<file path="config.mk">
export PLATFORM = ihp-sg13g2
export DESIGN_NAME = mem_dispatcher
export DESIGN_NICKNAME = d
export VERILOG_FILES = /design/src/rtl/mem_dispatcher_pkg.sv /design/src/rtl/mem_dispatcher.sv
export SDC_FILE = /design/constraint.sdc
export NUM_CORES = 1
export LEC_CHECK = 0
export BUFFER_PORTS_ARGS = -buffer_cell sg13g2_buf_4
export CORE_MARGIN = 24
export CORE_UTILIZATION = 51
export DETAILED_ROUTE_END_ITERATION = 7
export GPL_TIMING_DRIVEN = 0
export HOLD_SLACK_MARGIN = 0.08
export PLACE_DENSITY = 0.79
export SYNTH_ARGS = -nofsm -noshare
export SYNTH_HDL_FRONTEND = slang
export SYNTH_SLANG_ARGS = --single-unit
export TNS_END_PERCENT = 100
</file>
<file path="constraint.sdc">
create_clock -name in_clk -period 1.4 [get_ports in_clk]
set_input_delay 0.07 -clock in_clk [delete_from_list [all_inputs] [get_ports in_clk]]
set_output_delay 0.07 -clock in_clk [all_outputs]
set_load 0.005 [all_outputs]
</file>
<file path="src/rtl/mem_dispatcher_pkg.sv">
// Shared encodings for the byte-serial memory dispatcher.
// Latency: n/a (types, constants and pure helper functions only).
// Backpressure: n/a.
package mem_dispatcher_pkg;

    // Dispatcher FSM states
    typedef enum logic [1:0] {
        MEM_IDLE  = 2'd0,
        MEM_FETCH = 2'd1,
        MEM_LOAD  = 2'd2,
        MEM_STORE = 2'd3
    } mem_state_t;

    // LSB access size encodings
    localparam logic [1:0] SIZE_BYTE = 2'b00;
    localparam logic [1:0] SIZE_HALF = 2'b01;
    localparam logic [1:0] SIZE_WORD = 2'b10;

    // addr[17:16] value selecting the IO region (0x30000)
    localparam logic [1:0] IO_SEL_DEFAULT = 2'b11;

    // Number of bus bytes for an LSB size code; the unused code is treated as a word
    function automatic logic [2:0] size_bytes(input logic [1:0] size);
        case (size)
            SIZE_BYTE: return 3'd1;
            SIZE_HALF: return 3'd2;
            default:   return 3'd4;
        endcase
    endfunction

    // Replace byte lane idx of a little-endian word
    function automatic logic [31:0] put_byte(input logic [31:0] word,
                                             input logic [1:0]  idx,
                                             input logic [7:0]  b);
        logic [31:0] r;
        r = word;
        r[{idx, 3'b000} +: 8] = b;
        return r;
    endfunction

endpackage

</file>
<file path="src/rtl/mem_dispatcher.sv">
// Arbitrates fetcher and load/store buffer onto one byte-wide RAM/IO bus, serialising little-endian words.
// Latency: read of N bytes pulses N+1 edges after accept; store of N bytes pulses N edges after accept.
// Backpressure: req_enable low while busy or cooling; in_rdy low freezes everything; full UART buffer stalls IO stores.
module mem_dispatcher
    import mem_dispatcher_pkg::*;
#(
    parameter int         ADDR_W = 32,
    parameter logic [1:0] IO_SEL = IO_SEL_DEFAULT
) (
    input  logic              in_clk,
    input  logic              in_rst,
    input  logic              in_rdy,
    input  logic              in_flush_enable,
    input  logic              in_io_buffer_full,
    output logic [ADDR_W-1:0] out_mem_a,
    output logic [7:0]        out_mem_dout,
    output logic              out_mem_wr,
    input  logic [7:0]        in_mem_din,
    input  logic              in_pc_requesting,
    input  logic [ADDR_W-1:0] in_pc_addr,
    output logic              out_pc_req_enable,
    output logic              out_pc_data_enable,
    output logic [31:0]       out_pc_inst,
    input  logic              in_lsb_requesting,
    input  logic              in_lsb_rw,
    input  logic [1:0]        in_lsb_size,
    input  logic [ADDR_W-1:0] in_lsb_addr,
    input  logic [31:0]       in_lsb_wdata,
    output logic              out_lsb_req_enable,
    output logic              out_lsb_data_enable,
    output logic [31:0]       out_lsb_rdata
);

    mem_state_t        r_state;
    logic              r_cool;      // one idle cycle after completion/flush: fetcher's request level is stale
    logic [2:0]        r_cnt;       // reads: edges since accept minus one; stores: index of byte on the bus
    logic [2:0]        r_len;       // access length in bytes
    logic [31:0]       r_wdata;     // store bytes not yet placed on the bus, next one in [7:0]
    logic [31:0]       r_rbuf;      // read bytes assembled so far
    logic              r_wr;
    logic [ADDR_W-1:0] r_mem_a;
    logic [7:0]        r_mem_dout;
    logic              r_pc_de;
    logic              r_lsb_de;
    logic [31:0]       r_pc_inst;
    logic [31:0]       r_lsb_rdata;

    logic              w_idle_open;
    logic              w_io_stall;
    logic [1:0]        w_cap_idx;
    logic [31:0]       w_rbuf_next;

    assign w_idle_open = (r_state == MEM_IDLE) && !r_cool;
    // IO store waits while the UART cannot take another byte
    assign w_io_stall  = (r_state == MEM_STORE) && (r_mem_a[17:16] == IO_SEL) && in_io_buffer_full;
    // byte on in_mem_din belongs to the address driven one cycle earlier
    assign w_cap_idx   = 2'(r_cnt - 3'd1);
    assign w_rbuf_next = put_byte(r_rbuf, w_cap_idx, in_mem_din);

    assign out_mem_a           = r_mem_a;
    assign out_mem_dout        = r_mem_dout;
    // gated combinationally so a frozen or stalled cycle never repeats a write
    assign out_mem_wr          = r_wr && in_rdy && !w_io_stall;
    assign out_pc_req_enable   = w_idle_open;
    assign out_lsb_req_enable  = w_idle_open;
    assign out_pc_data_enable  = r_pc_de;
    assign out_pc_inst         = r_pc_inst;
    assign out_lsb_data_enable = r_lsb_de;
    assign out_lsb_rdata       = r_lsb_rdata;

    // Dispatcher FSM: arbitration, byte sequencing, data assembly and registered bus/client outputs
    always_ff @(posedge in_clk) begin
        if (in_rst) begin
            r_state     <= MEM_IDLE;
            r_cool      <= 1'b0;
            r_cnt       <= 3'd0;
            r_len       <= 3'd0;
            r_wdata     <= 32'd0;
            r_rbuf      <= 32'd0;
            r_wr        <= 1'b0;
            r_mem_a     <= '0;
            r_mem_dout  <= 8'd0;
            r_pc_de     <= 1'b0;
            r_lsb_de    <= 1'b0;
            r_pc_inst   <= 32'd0;
            r_lsb_rdata <= 32'd0;
        end else if (in_rdy) begin
            r_pc_de  <= 1'b0;
            r_lsb_de <= 1'b0;
            case (r_state)
                MEM_IDLE: begin
                    // a flush restarts the cool period and blocks any same-cycle accept
                    r_cool <= in_flush_enable;
                    if (!in_flush_enable && !r_cool && (in_lsb_requesting || in_pc_requesting)) begin
                        r_cnt  <= 3'd0;
                        r_rbuf <= 32'd0;
                        if (in_lsb_requesting) begin
                            r_mem_a    <= in_lsb_addr;
                            r_len      <= size_bytes(in_lsb_size);
                            r_mem_dout <= in_lsb_wdata[7:0];
                            r_wdata    <= {8'd0, in_lsb_wdata[31:8]};
                            r_wr       <= in_lsb_rw;
                            r_state    <= in_lsb_rw ? MEM_STORE : MEM_LOAD;
                        end else begin
                            r_mem_a    <= in_pc_addr;
                            r_len      <= 3'd4;
                            r_mem_dout <= 8'd0;
                            r_wdata    <= 32'd0;
                            r_wr       <= 1'b0;
                            r_state    <= MEM_FETCH;
                        end
                    end
                end
                MEM_FETCH, MEM_LOAD: begin
                    if (in_flush_enable) begin
                        // speculative read abandoned without a pulse
                        r_state <= MEM_IDLE;
                        r_cool  <= 1'b1;
                        r_wr    <= 1'b0;
                    end else begin
                        if (r_cnt != 3'd0) begin
                            r_rbuf <= w_rbuf_next;
                        end
                        if (r_cnt == r_len) begin
                            r_state <= MEM_IDLE;
                            r_cool  <= 1'b1;
                            if (r_state == MEM_FETCH) begin
                                r_pc_de   <= 1'b1;
                                r_pc_inst <= w_rbuf_next;
                            end else begin
                                r_lsb_de    <= 1'b1;
                                r_lsb_rdata <= w_rbuf_next;
                            end
                        end else begin
                            r_cnt <= r_cnt + 3'd1;
                            // hold the address once all bytes are issued so no extra IO read occurs
                            if ((r_cnt + 3'd1) < r_len) begin
                                r_mem_a <= r_mem_a + ADDR_W'(1);
                            end
                        end
                    end
                end
                MEM_STORE: begin
                    // stores ignore flush: a partially written word must not be left behind
                    if (!w_io_stall) begin
                        if (r_cnt == (r_len - 3'd1)) begin
                            r_state  <= MEM_IDLE;
                            r_cool   <= 1'b1;
                            r_wr     <= 1'b0;
                            r_lsb_de <= 1'b1;
                        end else begin
                            r_cnt      <= r_cnt + 3'd1;
                            r_mem_a    <= r_mem_a + ADDR_W'(1);
                            r_mem_dout <= r_wdata[7:0];
                            r_wdata    <= r_wdata >> 8;
                        end
                    end
                end
            endcase
        end
    end

endmodule
</file>
==> run summary, run 1 <==
The clock-pin transition on the worst setup and hold timing paths came out at around 0.030 ns. The cell sitting at the root of the clock tree is a buf_8. The area share of the largest cell type after synthesis came out at 46.6%. The fill cell total of the finished layout is 910.

The worst setup path is of the flop to flop kind. The clock net sink count is 172. The largest individual stage delay along the critical path comes from the cell dfrbpq_2.

By area, the combinational part of the netlist is dominated by simple AND/OR/NAND/NOR gates. The number of tap cells inserted is 0. The total wirelength of the detailed-routed design is 73300 µm. The final routed DRC violation total came out at 0. In this run the deepest clock path goes through 3 buffers. In this design, the critical path's most frequently occurring cell is buf_16. The setup slack after layout came out at -0.354 ns.

In the layout the commonest cells are 232 x buf_4, 172 x tiehi, 168 x buf_1. The synthesized design contains around 170 register bits. The fraction of the cycle the final worst path needs came out at 125%. Per report_power, the sequential group accounts for 48.0% of the total.

The transition time of the tightest slew-check pin came out at 0.374 ns. The design draws around 15 mW. The DRC marker count from the first detailed-route iteration is approximately 1600. In the post-synthesis netlist, the biggest area contributors are dfrbpq_1 47%, nor2_1 8.0%, mux2_1 6.3%. The sum of overflow across all layers after global routing came out at 0.

The area of the mapped netlist came out at 18100 µm². The number of buffers and inverters on the critical path came out at 8. The growth of design area from synthesis to finish came out at 66.4%. The floorplan step defined a die boundary enclosing 55800 µm².

In the global route stage, overall resource usage came out at 14.6%. The x dimension of the die is approximately 240 µm. The routed length per placed instance is 39.3 µm.

The remaining number of nets flagged by the antenna check after routing came out at 0. The clock buffer count from CTS is 49. The worst slack on hold paths is around 0.092 ns. The sequential cell area fraction in the yosys report is a little under half. The initial standard-cell utilization of the core is approximately 52%.

The final core utilization came out at around 86%. The number of endpoints with negative hold slack in the final report came out at 0. Summing over every cut layer, the via total after detailed routing is 13030. In this run the worst path has a maximum fanout of 8. The library cell used most frequently in the layout, excluding fill and tap cells, is buf_4. The number of nets at the end of the flow came out at 1967.

Once detailed placement completed, the half-perimeter wirelength came to just over 40000 µm. The clock network accounts for 35.9% of the total power. The clock tree from TritonCTS is built. For this run, the number of Yosys warnings is 1. The combinational fraction of design power came out at 16.1%. Across the run, the number of max-cap violations was 0.

The xor/xnor cell area share of the yosys netlist came out at 0.401%. The proportion of synthesized area in mux cells came out at under 10%. The number of global-route vias before repair is ~12000. The synthesized instance count is ~1200. The core area is 34900 µm². Summed over all instances, the cell type with the most area after synthesis is dfrbpq_1. The synthesized netlist devotes 28.5% of its cell area to simple gates. The multi-input combinational cell area is roughly 9600 µm². The final design instance area without fill is 30100 µm². The via-per-instance ratio is 6.99.

Traced cell by cell, the critical path runs through buf_1 > nand2b_1 > nor2_1 > a221oi_1 > buf_2 > o21ai_1 > buf_2 > buf_8 > buf_16 > buf_4 > buf_16 > buf_16 > nor3_2 > o21ai_1. The clock latency on the worst-skew pair is ~0.38 ns. The number of library cell types mapped by synthesis came out at 33. The clock period minus worst slack came out at 1.75 ns. The instance area at placement came out at about 23000 µm². 0 antenna diodes ended up in the layout. The deepest level of the CTS H-tree is 5. The initial antenna violation count came to 0.

The max-fanout violation count is 1. The critical path launch point type is a flop. The net switching power figure is 3.09 mW. In this run the tool buffered the top-level ports with between 200 and 250 buffer cells.

The first TritonRoute pass finished after 5 iterations. The congestion estimate from routability-driven global placement came to 0.570. The internal portion of the total power is 11.5 mW. The delay of the slowest critical-path stage is approximately 0.2 ns. The wire length of the first global-routing pass came out at 91500 µm. Among all flip-flop cells after synthesis, the most frequent one is dfrbpq_1. The sequential cells in the finished layout cover a total of ~8500 µm². The cell family contributing the most delay on the critical path is buffers and inverters. The number of rows in the core area came out at 49. The die outline height is between 200 and 250 µm. Pin placement for this block handled 223 I/O pins.

The worst pin sits at a relative slew slack of 85.1%. Timing would allow up to 0.570 GHz. The flow ran to the end, but the final reports show violations.

The area fraction in compound gates after synthesis is between 10 and 15%. The worst setup path is captured at a flop. The largest net degree at the start of global routing is 17. The count of final max-slew check failures came to 0. The maximum ir drop on the vdd rail came out at 9.53 mV.

Dividing total power by cell area gives a power density of 486 nW/µm². The final count of negative-setup-slack endpoints came out at between 150 and 200. Data on the critical path is required at its endpoint by 1.64 ns. The mean area per synthesized cell came out at 15.5 µm². The switching share of power came out at a little over a fifth.

The share of final-layout standard cells stronger than drive strength 1 is between 30% and 40%. The final reports fail on max-fanout violations, negative setup slack. The leakage power of the design is 672 nW. In this run the worst hold path is classified as input port to flop. The setup skew after layout came out at 0.0116 ns. Setup repair after global routing could not meet its margin everywhere. The arrival time at the worst endpoint came out at 2.00 ns.
[synth_stat cells, types with 5 or more instances]
cell type,instances
dfrbpq_1,172
or4_1,28
nor4_1,6
inv_1,25
buf_4,11
nand2_1,71
nor2_1,200
nor2b_1,7
a21oi_1,68
or3_1,6
buf_8,8
buf_1,95
nand3_1,35
buf_2,17
a22oi_1,54
and4_1,26
a221oi_1,15
and2_1,23
nor3_1,121
and3_1,5
nand2b_1,9
nand4_1,19
o21ai_1,53
nand3b_1,6
or2_1,5
mux2_1,63
[final cells by class]
| cell class | count | area share (%) |
|---|---|---|
| clock inverters | 12 | 0.217 |
| tie cells | 172 | 4.15 |
| multi-input cells | 835 | 31.8 |
| flip-flops and latches | 172 | 28.1 |
| plain buffers | 114 | 5.12 |
| repair buffers | 484 | 25.2 |
| inverters | 25 | 0.464 |
| clock buffers | 49 | 5.00 |
[cell families after synthesis]
kind of cell           count (synthesis)
AND/OR/NAND/NOR                      573
AO/OA/AOI/OAI                        194
flip-flops                           172
buffers and inverters                156
multiplexers                          63
XOR/XNOR                               5
other                                  1
[stage by stage]
stage	setup slack, ns	setup TNS [ns]	instances
CTS	-0.160	-5.34	1841
finish	-0.354	-34.28	1863
floorplan	-0.00157	-0.00157	1335
global placement	-0.325	-24.79	1554
global route	-0.380	-40.74	1863
detailed placement	-0.839	-87.19	1643
[layer usage]
metal | track usage, % | vias to the layer above | wire length, µm
Metal5 | 0.0188 | - | 200
Metal4 | 2.50 | 35 | 10700
Metal3 | 20.3 | 1266 | 28100
Metal2 | 37.8 | 6262 | 34300
Metal1 | - | 5467 | -
[worst register-to-register path, stage by stage, from the launching register on]
cell      delay, ns
dfrbpq_2       0.20
buf_1          0.14
nand2b_1       0.14
nor2_1         0.10
a221oi_1       0.09
buf_2          0.14
o21ai_1        0.13
buf_2          0.13
buf_8          0.09
buf_16         0.08
buf_4          0.09
buf_16         0.07
buf_16         0.07
nor3_2         0.04
o21ai_1        0.10
[flip-flops by register name, summed over array words and instances (netlist names)]
signal and flops:
out_lsb_rdata 32, out_mem_a 32, out_pc_inst 32, r_rbuf 32, r_wdata 24, out_mem_dout 8
r_cnt 3, r_len 3, r_state 2, out_lsb_data_enable 1, out_pc_data_enable 1, r_cool 1
r_wr 1
[power groups by stage]
stage | sequential [mW] | clock [mW] | combinational [mW]
after CTS | 6.99 | 5.07 | 1.94
after global placement | 7.04 | 0 | 1.31
final | 7.01 | 5.25 | 2.35
after detailed placement | 7.05 | 0 | 1.41
after global routing | 7.02 | 5.43 | 2.46
after floorplan | 7.02 | 0 | 0.736
[path summary, 6_finish.rpt]
kind	start	endpoint	slack (ns)	cells after the start
min reg2reg	r_wdata[9]$_SDFFE_PP0P_	r_wdata[9]$_SDFFE_PP0P_	0.31	2
max	r_cnt[1]$_SDFFE_PP0P_	out_mem_a[18]$_SDFFE_PP0P_	-0.35	14
max reg2reg	r_cnt[1]$_SDFFE_PP0P_	out_mem_a[18]$_SDFFE_PP0P_	-0.35	14
min	in_lsb_addr[13]	out_mem_a[13]$_SDFFE_PP0P_	0.09	4
[what timing repair did]
item / in CTS / in global routing
setup endpoints to repair: 174 / 174
pin swaps: 117 / 150
hold buffers: 53 / 0
endpoints found under the hold margin: 105 / 0
setup buffers: 101 / 42
resized for setup: 347 / 209
Note: power is estimated with default switching activity, not from simulation.
==> inputs of run 2 (changes only) <==
- CAP_MARGIN: unset -> 40
- CTS_BUF_LIST: unset -> sg13g2_buf_16
- SKIP_CTS_REPAIR_TIMING: unset -> 1
==> run 2 against run 1 <==
The run still ends with max-fanout violations, negative setup slack unresolved. Clock skew rose by 0.0056 ns. Routed wire length fell by 12%. Critical path type unchanged. Highest routed layer unchanged. Utilization fell by 2.5 points. Critical endpoint is now r_wdata[1]$_SDFFE_PP0P_.
==> run summary, run 2 (synthesis gave the netlist of run 1 again) <==
The count of input and output buffers is 219. The DRC marker count from the first detailed-route iteration came out at 1056. After global routing the overflow that remains totals 0. After detailed routing, the average wire length per cell comes to 36.0 µm.

The checks that failed: max-fanout violations, negative setup slack. The class of the worst hold path is input port to flop. The signal on the critical path passes through xor2_1 > buf_2 > nor4_2 > a221oi_1 > buf_2 > buf_8 > a21o_2 > buf_8 > buf_16 > buf_16 > buf_16 > buf_16 > and4_1 > nor3_1. By startpoint and endpoint, the worst setup path is classified as flop to flop. The leakage power of the design is 699 nW.

The first detailed-routing pass took 5 iterations. The biggest fanout along the worst timing path came out at 8. 0 antenna diodes ended up in the layout.

Entering global routing, the biggest net connects 17 pins. The number of vias after detailed routing came out at between 10000 and 15000. The number of stages on the worst hold path came out at 4. The clock drives 172 sinks. The clock buffer count from CTS came out at 49. The clock-pin transition on the worst setup and hold timing paths is about 0.02 ns.

After routing, the total negative slack on setup checks comes to -21.50 ns. The multi-input combinational cell area came out at 9400 µm². TritonCTS built the clock tree. In this run the critical register-to-register path is launched from r_cnt[2]$_SDFFE_PP0P_. The count of final max-slew check failures is 0.

Setup repair after global routing could not meet its margin everywhere. The arrival time at the worst endpoint came out at about 1.8 ns. The library cell used most frequently in the layout, excluding fill and tap cells, is buf_4. The die is ~240 µm wide. The flow ran to the end, but the final reports show violations. The max-cap violation count is 0.

The max-fanout violation count is 1. The critical-path cell with the highest stage delay is dfrbpq_2. The fraction of the cycle the final worst path needs is 122%. The total power consumption of the routed design is between 15 and 20 mW.

Relative to the synthesized area, the layout overhead comes to 61.6%. The clock tree buffer depth came out at 3. The count of boundary I/O pins is ~220.

By instance count, the cell type seen most on the critical path is buf_16. The core area came out at 34900 µm². The worst slew margin relative to its limit is 84.5%.

The number of rows in the core area came out at 49. The final non-filler cell total is 1782. After detailed routing, the number of vias per cell comes to between 6 and 7.

The power per unit of standard cell area came out at ~560 nW/µm². The worst setup path is launched from a flop. The number of endpoints with negative hold slack in the final report was 0. For this floorplan the total number of well-tap instances is 0. The delay of the slowest critical-path stage came out at 0.19 ns.

The maximum ir drop on the vdd rail came out at 11.8 mV. The remaining number of nets flagged by the antenna check after routing came out at 0. The endpoint of the most critical register-to-register path is r_wdata[1]$_SDFFE_PP0P_. The global router's overall resource usage came out at 12.2%. For this block, the routed nets add up to 64200 µm of wire. CTS placed an instance of buf_16 at the clock tree root. The data required time of the worst path is 1.54 ns. The initial antenna violation count came out at 0. The cell total after placement is 1643. The path with the worst hold slack has its endpoint at r_wdata[5]$_SDFFE_PP0P_. Measured in cells, the most critical reg-to-reg path has a length of 14. The worst setup path is captured at a flop.

The wire length of the first global-routing pass is a little under 80000 µm. The flop-to-flop setup slack came out at -0.30 ns. For this run, design rule violations remaining after detail routing come to 0. The fill cell total of the finished layout is between 1000 and 1500.

The initial standard-cell utilization of the core is between 50% and 60%. The number of nets at the end of the flow came out at roughly 1900. The weighted congestion reported at the end of routability-driven placement came out at between 0.5 and 0.6. The number of global-route vias before repair came out at between 10000 and 15000.

The floorplan step defined a die boundary enclosing 55800 µm². The register cell area after layout came out at 8460 µm². Once routing completed, OpenROAD measured the worst setup slack at -0.302 ns. The estimated wirelength of the detail-placed design is between 40000 and 50000 µm. The clock latency on the worst-skew pair came out at 0.30 ns.

After layout, the minimum clock period comes to approximately 1.7 ns. The deepest level of the CTS H-tree came out at 5. The peak clock frequency supported by timing came out at between 0.5 and 0.6 GHz. The transition time of the tightest slew-check pin came out at 0.390 ns. The setup skew after layout came out at 0.0172 ns. The startpoint identified for the worst hold timing path is in_lsb_wdata[13]. The die outline height came out at around 240 µm. In the final layout, the share of cells above drive strength 1 is between 30 and 40%. The final core utilization is 83.9%. Setup violations remaining at the end of the flow were counted as between 150 and 200. Leaving out fill and tap cells, the most frequent cells in the layout are 241 x buf_4, 172 x tiehi, 151 x dfrbpq_1.
## run 2: cell types whose count changed in the layout (fill, tap and decap cells not counted), sizes merged
cell | before | now
dlygate4sd3 | 53 | 13
buf | 594 | 553
## run 2: how the worst max path moves through the flow
stage	startpoint	end	slack (ns)	cells after the start
4_1_cts	r_state[0]$_SDFFE_PP0P_	out_mem_a[24]$_SDFFE_PP0P_	-0.84	13
2_1_floorplan	out_mem_a[10]$_SDFFE_PP0P_	out_mem_a[31]$_SDFFE_PP0P_	-0.002	7
6_report	r_cnt[2]$_SDFFE_PP0P_	r_wdata[1]$_SDFFE_PP0P_	-0.30	14
3_5_place_dp	r_state[0]$_SDFFE_PP0P_	out_mem_a[24]$_SDFFE_PP0P_	-0.84	13
3_3_place_gp	out_mem_a[8]$_SDFFE_PP0P_	out_mem_a[31]$_SDFFE_PP0P_	-0.33	7
5_1_grt	r_cnt[2]$_SDFFE_PP0P_	r_wdata[1]$_SDFFE_PP0P_	-0.39	14
## run 2: cell type report
cell class | instances | area share, %
Inverter | 25 | 0.478
Tie cell | 172 | 4.27
Timing Repair Buffer | 394 | 20.8
Clock buffer | 49 | 7.61
Multi-Input combinational cell | 835 | 32.2
Buffer | 123 | 5.52
Clock inverter | 12 | 0.224
Sequential cell | 172 | 29.0
## run 2: per-layer routing
metal	track usage, %	vias up	part of all wire, %	wire length [µm]
Metal5	0.0188	-	0.13	86
Metal2	30.2	5667	48	30800
Metal4	1.25	13	12	7550
Metal1	-	5289	-	-
Metal3	18.5	985	40	25800
## run 2: through the flow
| step | hold slack (ns) | instance area, µm² | setup slack (ns) |
|---|---|---|---|
| after CTS | -0.0419 | 25400 | -0.843 |
| after global placement | 0.258 | 22500 | -0.325 |
| after detailed placement | 0.259 | 23200 | -0.839 |
| final | 0.106 | 29200 | -0.302 |
| after floorplan | 0.179 | 19300 | -0.00157 |
| after global routing | 0.0636 | 29200 | -0.394 |
## run 2: worst max-delay path: cells and delay by family, from the launching register on
kind	cells	cell delay, ns
buffers and inverters	8	0.71
AND/OR/NAND/NOR	3	0.31
AO/OA/AOI/OAI	2	0.23
flip-flops	1	0.19
XOR/XNOR	1	0.12
## run 2: report_power, final
part / switching (mW) / total (mW) / internal (mW)
Sequential: 0.115 / 7.03 / 6.92
Combinational: 1.02 / 2.06 / 1.03
Clock: 2.05 / 7.14 / 5.09
==> inputs of run 3 (changes only) <==
- CELL_PAD_IN_SITES_DETAIL_PLACEMENT: unset -> 2
- CELL_PAD_IN_SITES_GLOBAL_PLACEMENT: unset -> 2
- CORE_UTILIZATION: 51 -> 33
- PLACE_DENSITY: 0.79 -> unset
- PLACE_DENSITY_LB_ADDON: unset -> 0.1
==> run 3 against run 2 <==
The flow still finishes with violations (max-fanout violations, negative setup slack). Sequential power hardly changed. First-iteration DRC count is 44% lower. Clock-buffer cell count stayed put. Non-clock buffer count up 28. Flip-flop and latch count unchanged. Setup slack lost 0.11 ns. Critical path depth down 1. Combinational power increased by 4%. Clock skew shrank 0.0063 ns. Worst hold slack better by 0.010 ns. Via count shrank 6.2%. Utilization decreased by 28 points. Largest power group unchanged.
==> run summary, run 3 (synthesis gave the netlist of run 1 again) <==
The root buffer selected by CTS is buf_16. After detailed routing, the number of vias per cell comes to 6.20. The initial standard-cell utilization of the core is roughly a third.

The worst setup path category is flop to flop. In this design, the stage delay of the slowest critical-path cell is around 0.24 ns. The class of the worst hold path is input port to flop. The top cell types in the final layout, fill and taps aside, are 241 x buf_4, 172 x tiehi, 168 x dfrbpq_1. The number of rows in the core area came out at 61. The final non-filler cell total came out at between 1500 and 2000. The initial antenna violation count is 0. The total wirelength of the detailed-routed design came out at 73000 µm. The number of inserted diodes is 0. The clock period minus worst slack is around 1.8 ns. Setup repair after global routing could not meet its margin everywhere. The power per unit of standard cell area is 548 nW/µm². The count of boundary I/O pins came out at 223. Registers are responsible for between 40% and 50% of the overall power. The number of endpoints with negative hold slack in the final report is 0. The final reports fail on max-fanout violations, negative setup slack. The switching share of power is roughly a fifth. The internal portion of the total power is between 10 and 15 mW. The growth of design area from synthesis to finish is 66.1%. The clock latency on the worst-skew pair came out at approximately 0.30 ns.

The number of vias after detailed routing is 11213. The final count of negative-setup-slack endpoints is 172. The worst slew margin relative to its limit came out at 84.7%. The DRC marker count from the first detailed-route iteration is 593. The setup skew after layout came out at 0.0109 ns. The top routing layer in use is Metal5. The estimated wirelength of the detail-placed design is 49900 µm.

The transition time of the tightest slew-check pin came out at around 0.38 ns. The final design instance area without fill came out at 30000 µm². Summed over all layers, the global routing overflow is 0. The count of input and output buffers came out at 219.

The routed design uses 29400 µm of Metal3 wire. After layout, the worst setup slack is -0.416 ns. The cell total after placement came out at 1643. The arrival time at the worst endpoint came out at 1.99 ns. The clock net sink count is 172. After detailed routing, the wire length on Metal2 is 41200 µm. The max-fanout violation count came to 1. The number of detailed-route iterations in the first pass came out at 5.

The number of nets at the end of the flow is between 1500 and 2000. STA classifies the critical path startpoint as a flop. The leakage power of the design is 1750 nW. The count of final max-slew check failures was 0.

Hold is met by 0.116 ns. The final routed DRC violation total is 0. The post-route setup TNS came out at -36.20 ns. The die outline height is 282 µm. The routed design uses 2400 µm of Metal4 wire. The peak clock frequency supported by timing came out at 0.551 GHz. The x dimension of the die is 282 µm. TritonCTS built the clock tree.

The final critical path takes up 130% of the cycle. The biggest fanout along the worst timing path came out at 8. Combinational logic burns between 10% and 20% of the power. The total power consumption of the routed design is 16.5 mW. Clock-pin slew was measured on the worst setup and hold paths at about 0.030 ns. The wire length of the first global-routing pass came out at 90700 µm. The remaining number of nets flagged by the antenna check after routing is 0. The flow ran to the end, but the final reports show violations. In this run the number of H-tree levels came out at 5. The commonest non-fill, non-tap cell in the layout is buf_4. The clock buffer count from CTS came out at 49. The capturing element type of the critical path is a flop. The global router's overall resource usage came out at 10.1%. The core area is 53900 µm².

The clock tree buffer depth came out at 3. The maximum ir drop on the vdd rail came out at 33.5 mV. The number of global-route vias before repair is around 11000. The data required time of the worst path came out at 1.57 ns. Per report_power, the clock group accounts for roughly 44% of the total. The die covers 79600 µm². The max-cap violation count is 0.

The weighted congestion reported at the end of routability-driven placement came out at about 0.55. The largest net degree at the start of global routing came out at 17. The slowest stage of the critical path belongs to the cell dfrbpq_1. In this run the cell area measured after placement is between 20000 and 25000 µm². The number of tap cells inserted came out at 0. Traced cell by cell, the critical path runs through xor2_1 > nor2_1 > a221oi_1 > buf_2 > o21ai_1 > buf_2 > buf_8 > buf_16 > buf_16 > buf_16 > buf_2 > a221oi_1 > o21ai_1. The analysis attributes to net switching a power of between 3 and 4 mW.

The routed length per placed instance is 40.3 µm. The share of final-layout standard cells stronger than drive strength 1 is 36.9%.
## run 3: cell count changes in the layout (fill, tap and decap cells not counted), sizes merged
cell         before  now
buf             553  576
dlygate4sd3      13   18
## run 3: cell type report
type | instances | area (µm²)
tie | 172 | 1250
fill | 3172 | 23900
sequential | 172 | 8430
inverter | 25 | 140
buffer | 122 | 1760
clock buffer | 49 | 2220
multi-input combinational | 835 | 9550
clock inverter | 12 | 65.3
timing repair buffer | 423 | 6620
## run 3: critical path, delay by kind of cell, from the launching register on
family                    cells  cell delay [ns]
DFF                           1             0.24
xor gates and xnor gates      1             0.21
and+or+nand+nor               1             0.09
AOI/OAI and AO/OA             4             0.49
buffers and inverters         7             0.67
## run 3: worst paths after layout
check,startpoint,to,slack [ns],depth (start not counted)
max,r_cnt[2]$_SDFFE_PP0P_,out_mem_a[2]$_SDFFE_PP0P_,-0.42,13
min,in_lsb_wdata[3],out_mem_dout[3]$_SDFFE_PP0P_,0.12,4
max reg2reg,r_cnt[2]$_SDFFE_PP0P_,out_mem_a[2]$_SDFFE_PP0P_,-0.42,13
min reg2reg,r_wdata[11]$_SDFFE_PP0P_,r_wdata[11]$_SDFFE_PP0P_,0.29,2
## run 3: routing by layer
layer / up-vias / global-route usage [%]
Metal5: - / 0
Metal4: 4 / 0.400
Metal3: 274 / 15.8
Metal2: 5580 / 25.1
Metal1: 5355 / -
## run 3: metrics by stage
| stage | util, % | setup slack (ns) |
|---|---|---|
| floorplan | - | -0.00157 |
| global placement | 41.8 | -0.483 |
| detailed placement | 43.0 | -0.940 |
| CTS | 47.2 | -0.969 |
| global route | 55.7 | -0.474 |
| finish | 55.7 | -0.416 |
## run 3: power by group through the flow
| stage | combinational [mW] | sequential [mW] | clock (mW) |
|---|---|---|---|
| 2_1_floorplan | 0.736 | 7.02 | 0 |
| 3_3_place_gp | 1.38 | 7.05 | 0 |
| 3_5_place_dp | 1.50 | 7.06 | 0 |
| 4_1_cts | 1.51 | 7.01 | 7.25 |
| 5_1_grt | 2.29 | 7.03 | 7.55 |
| 6_report | 2.14 | 7.02 | 7.30 |
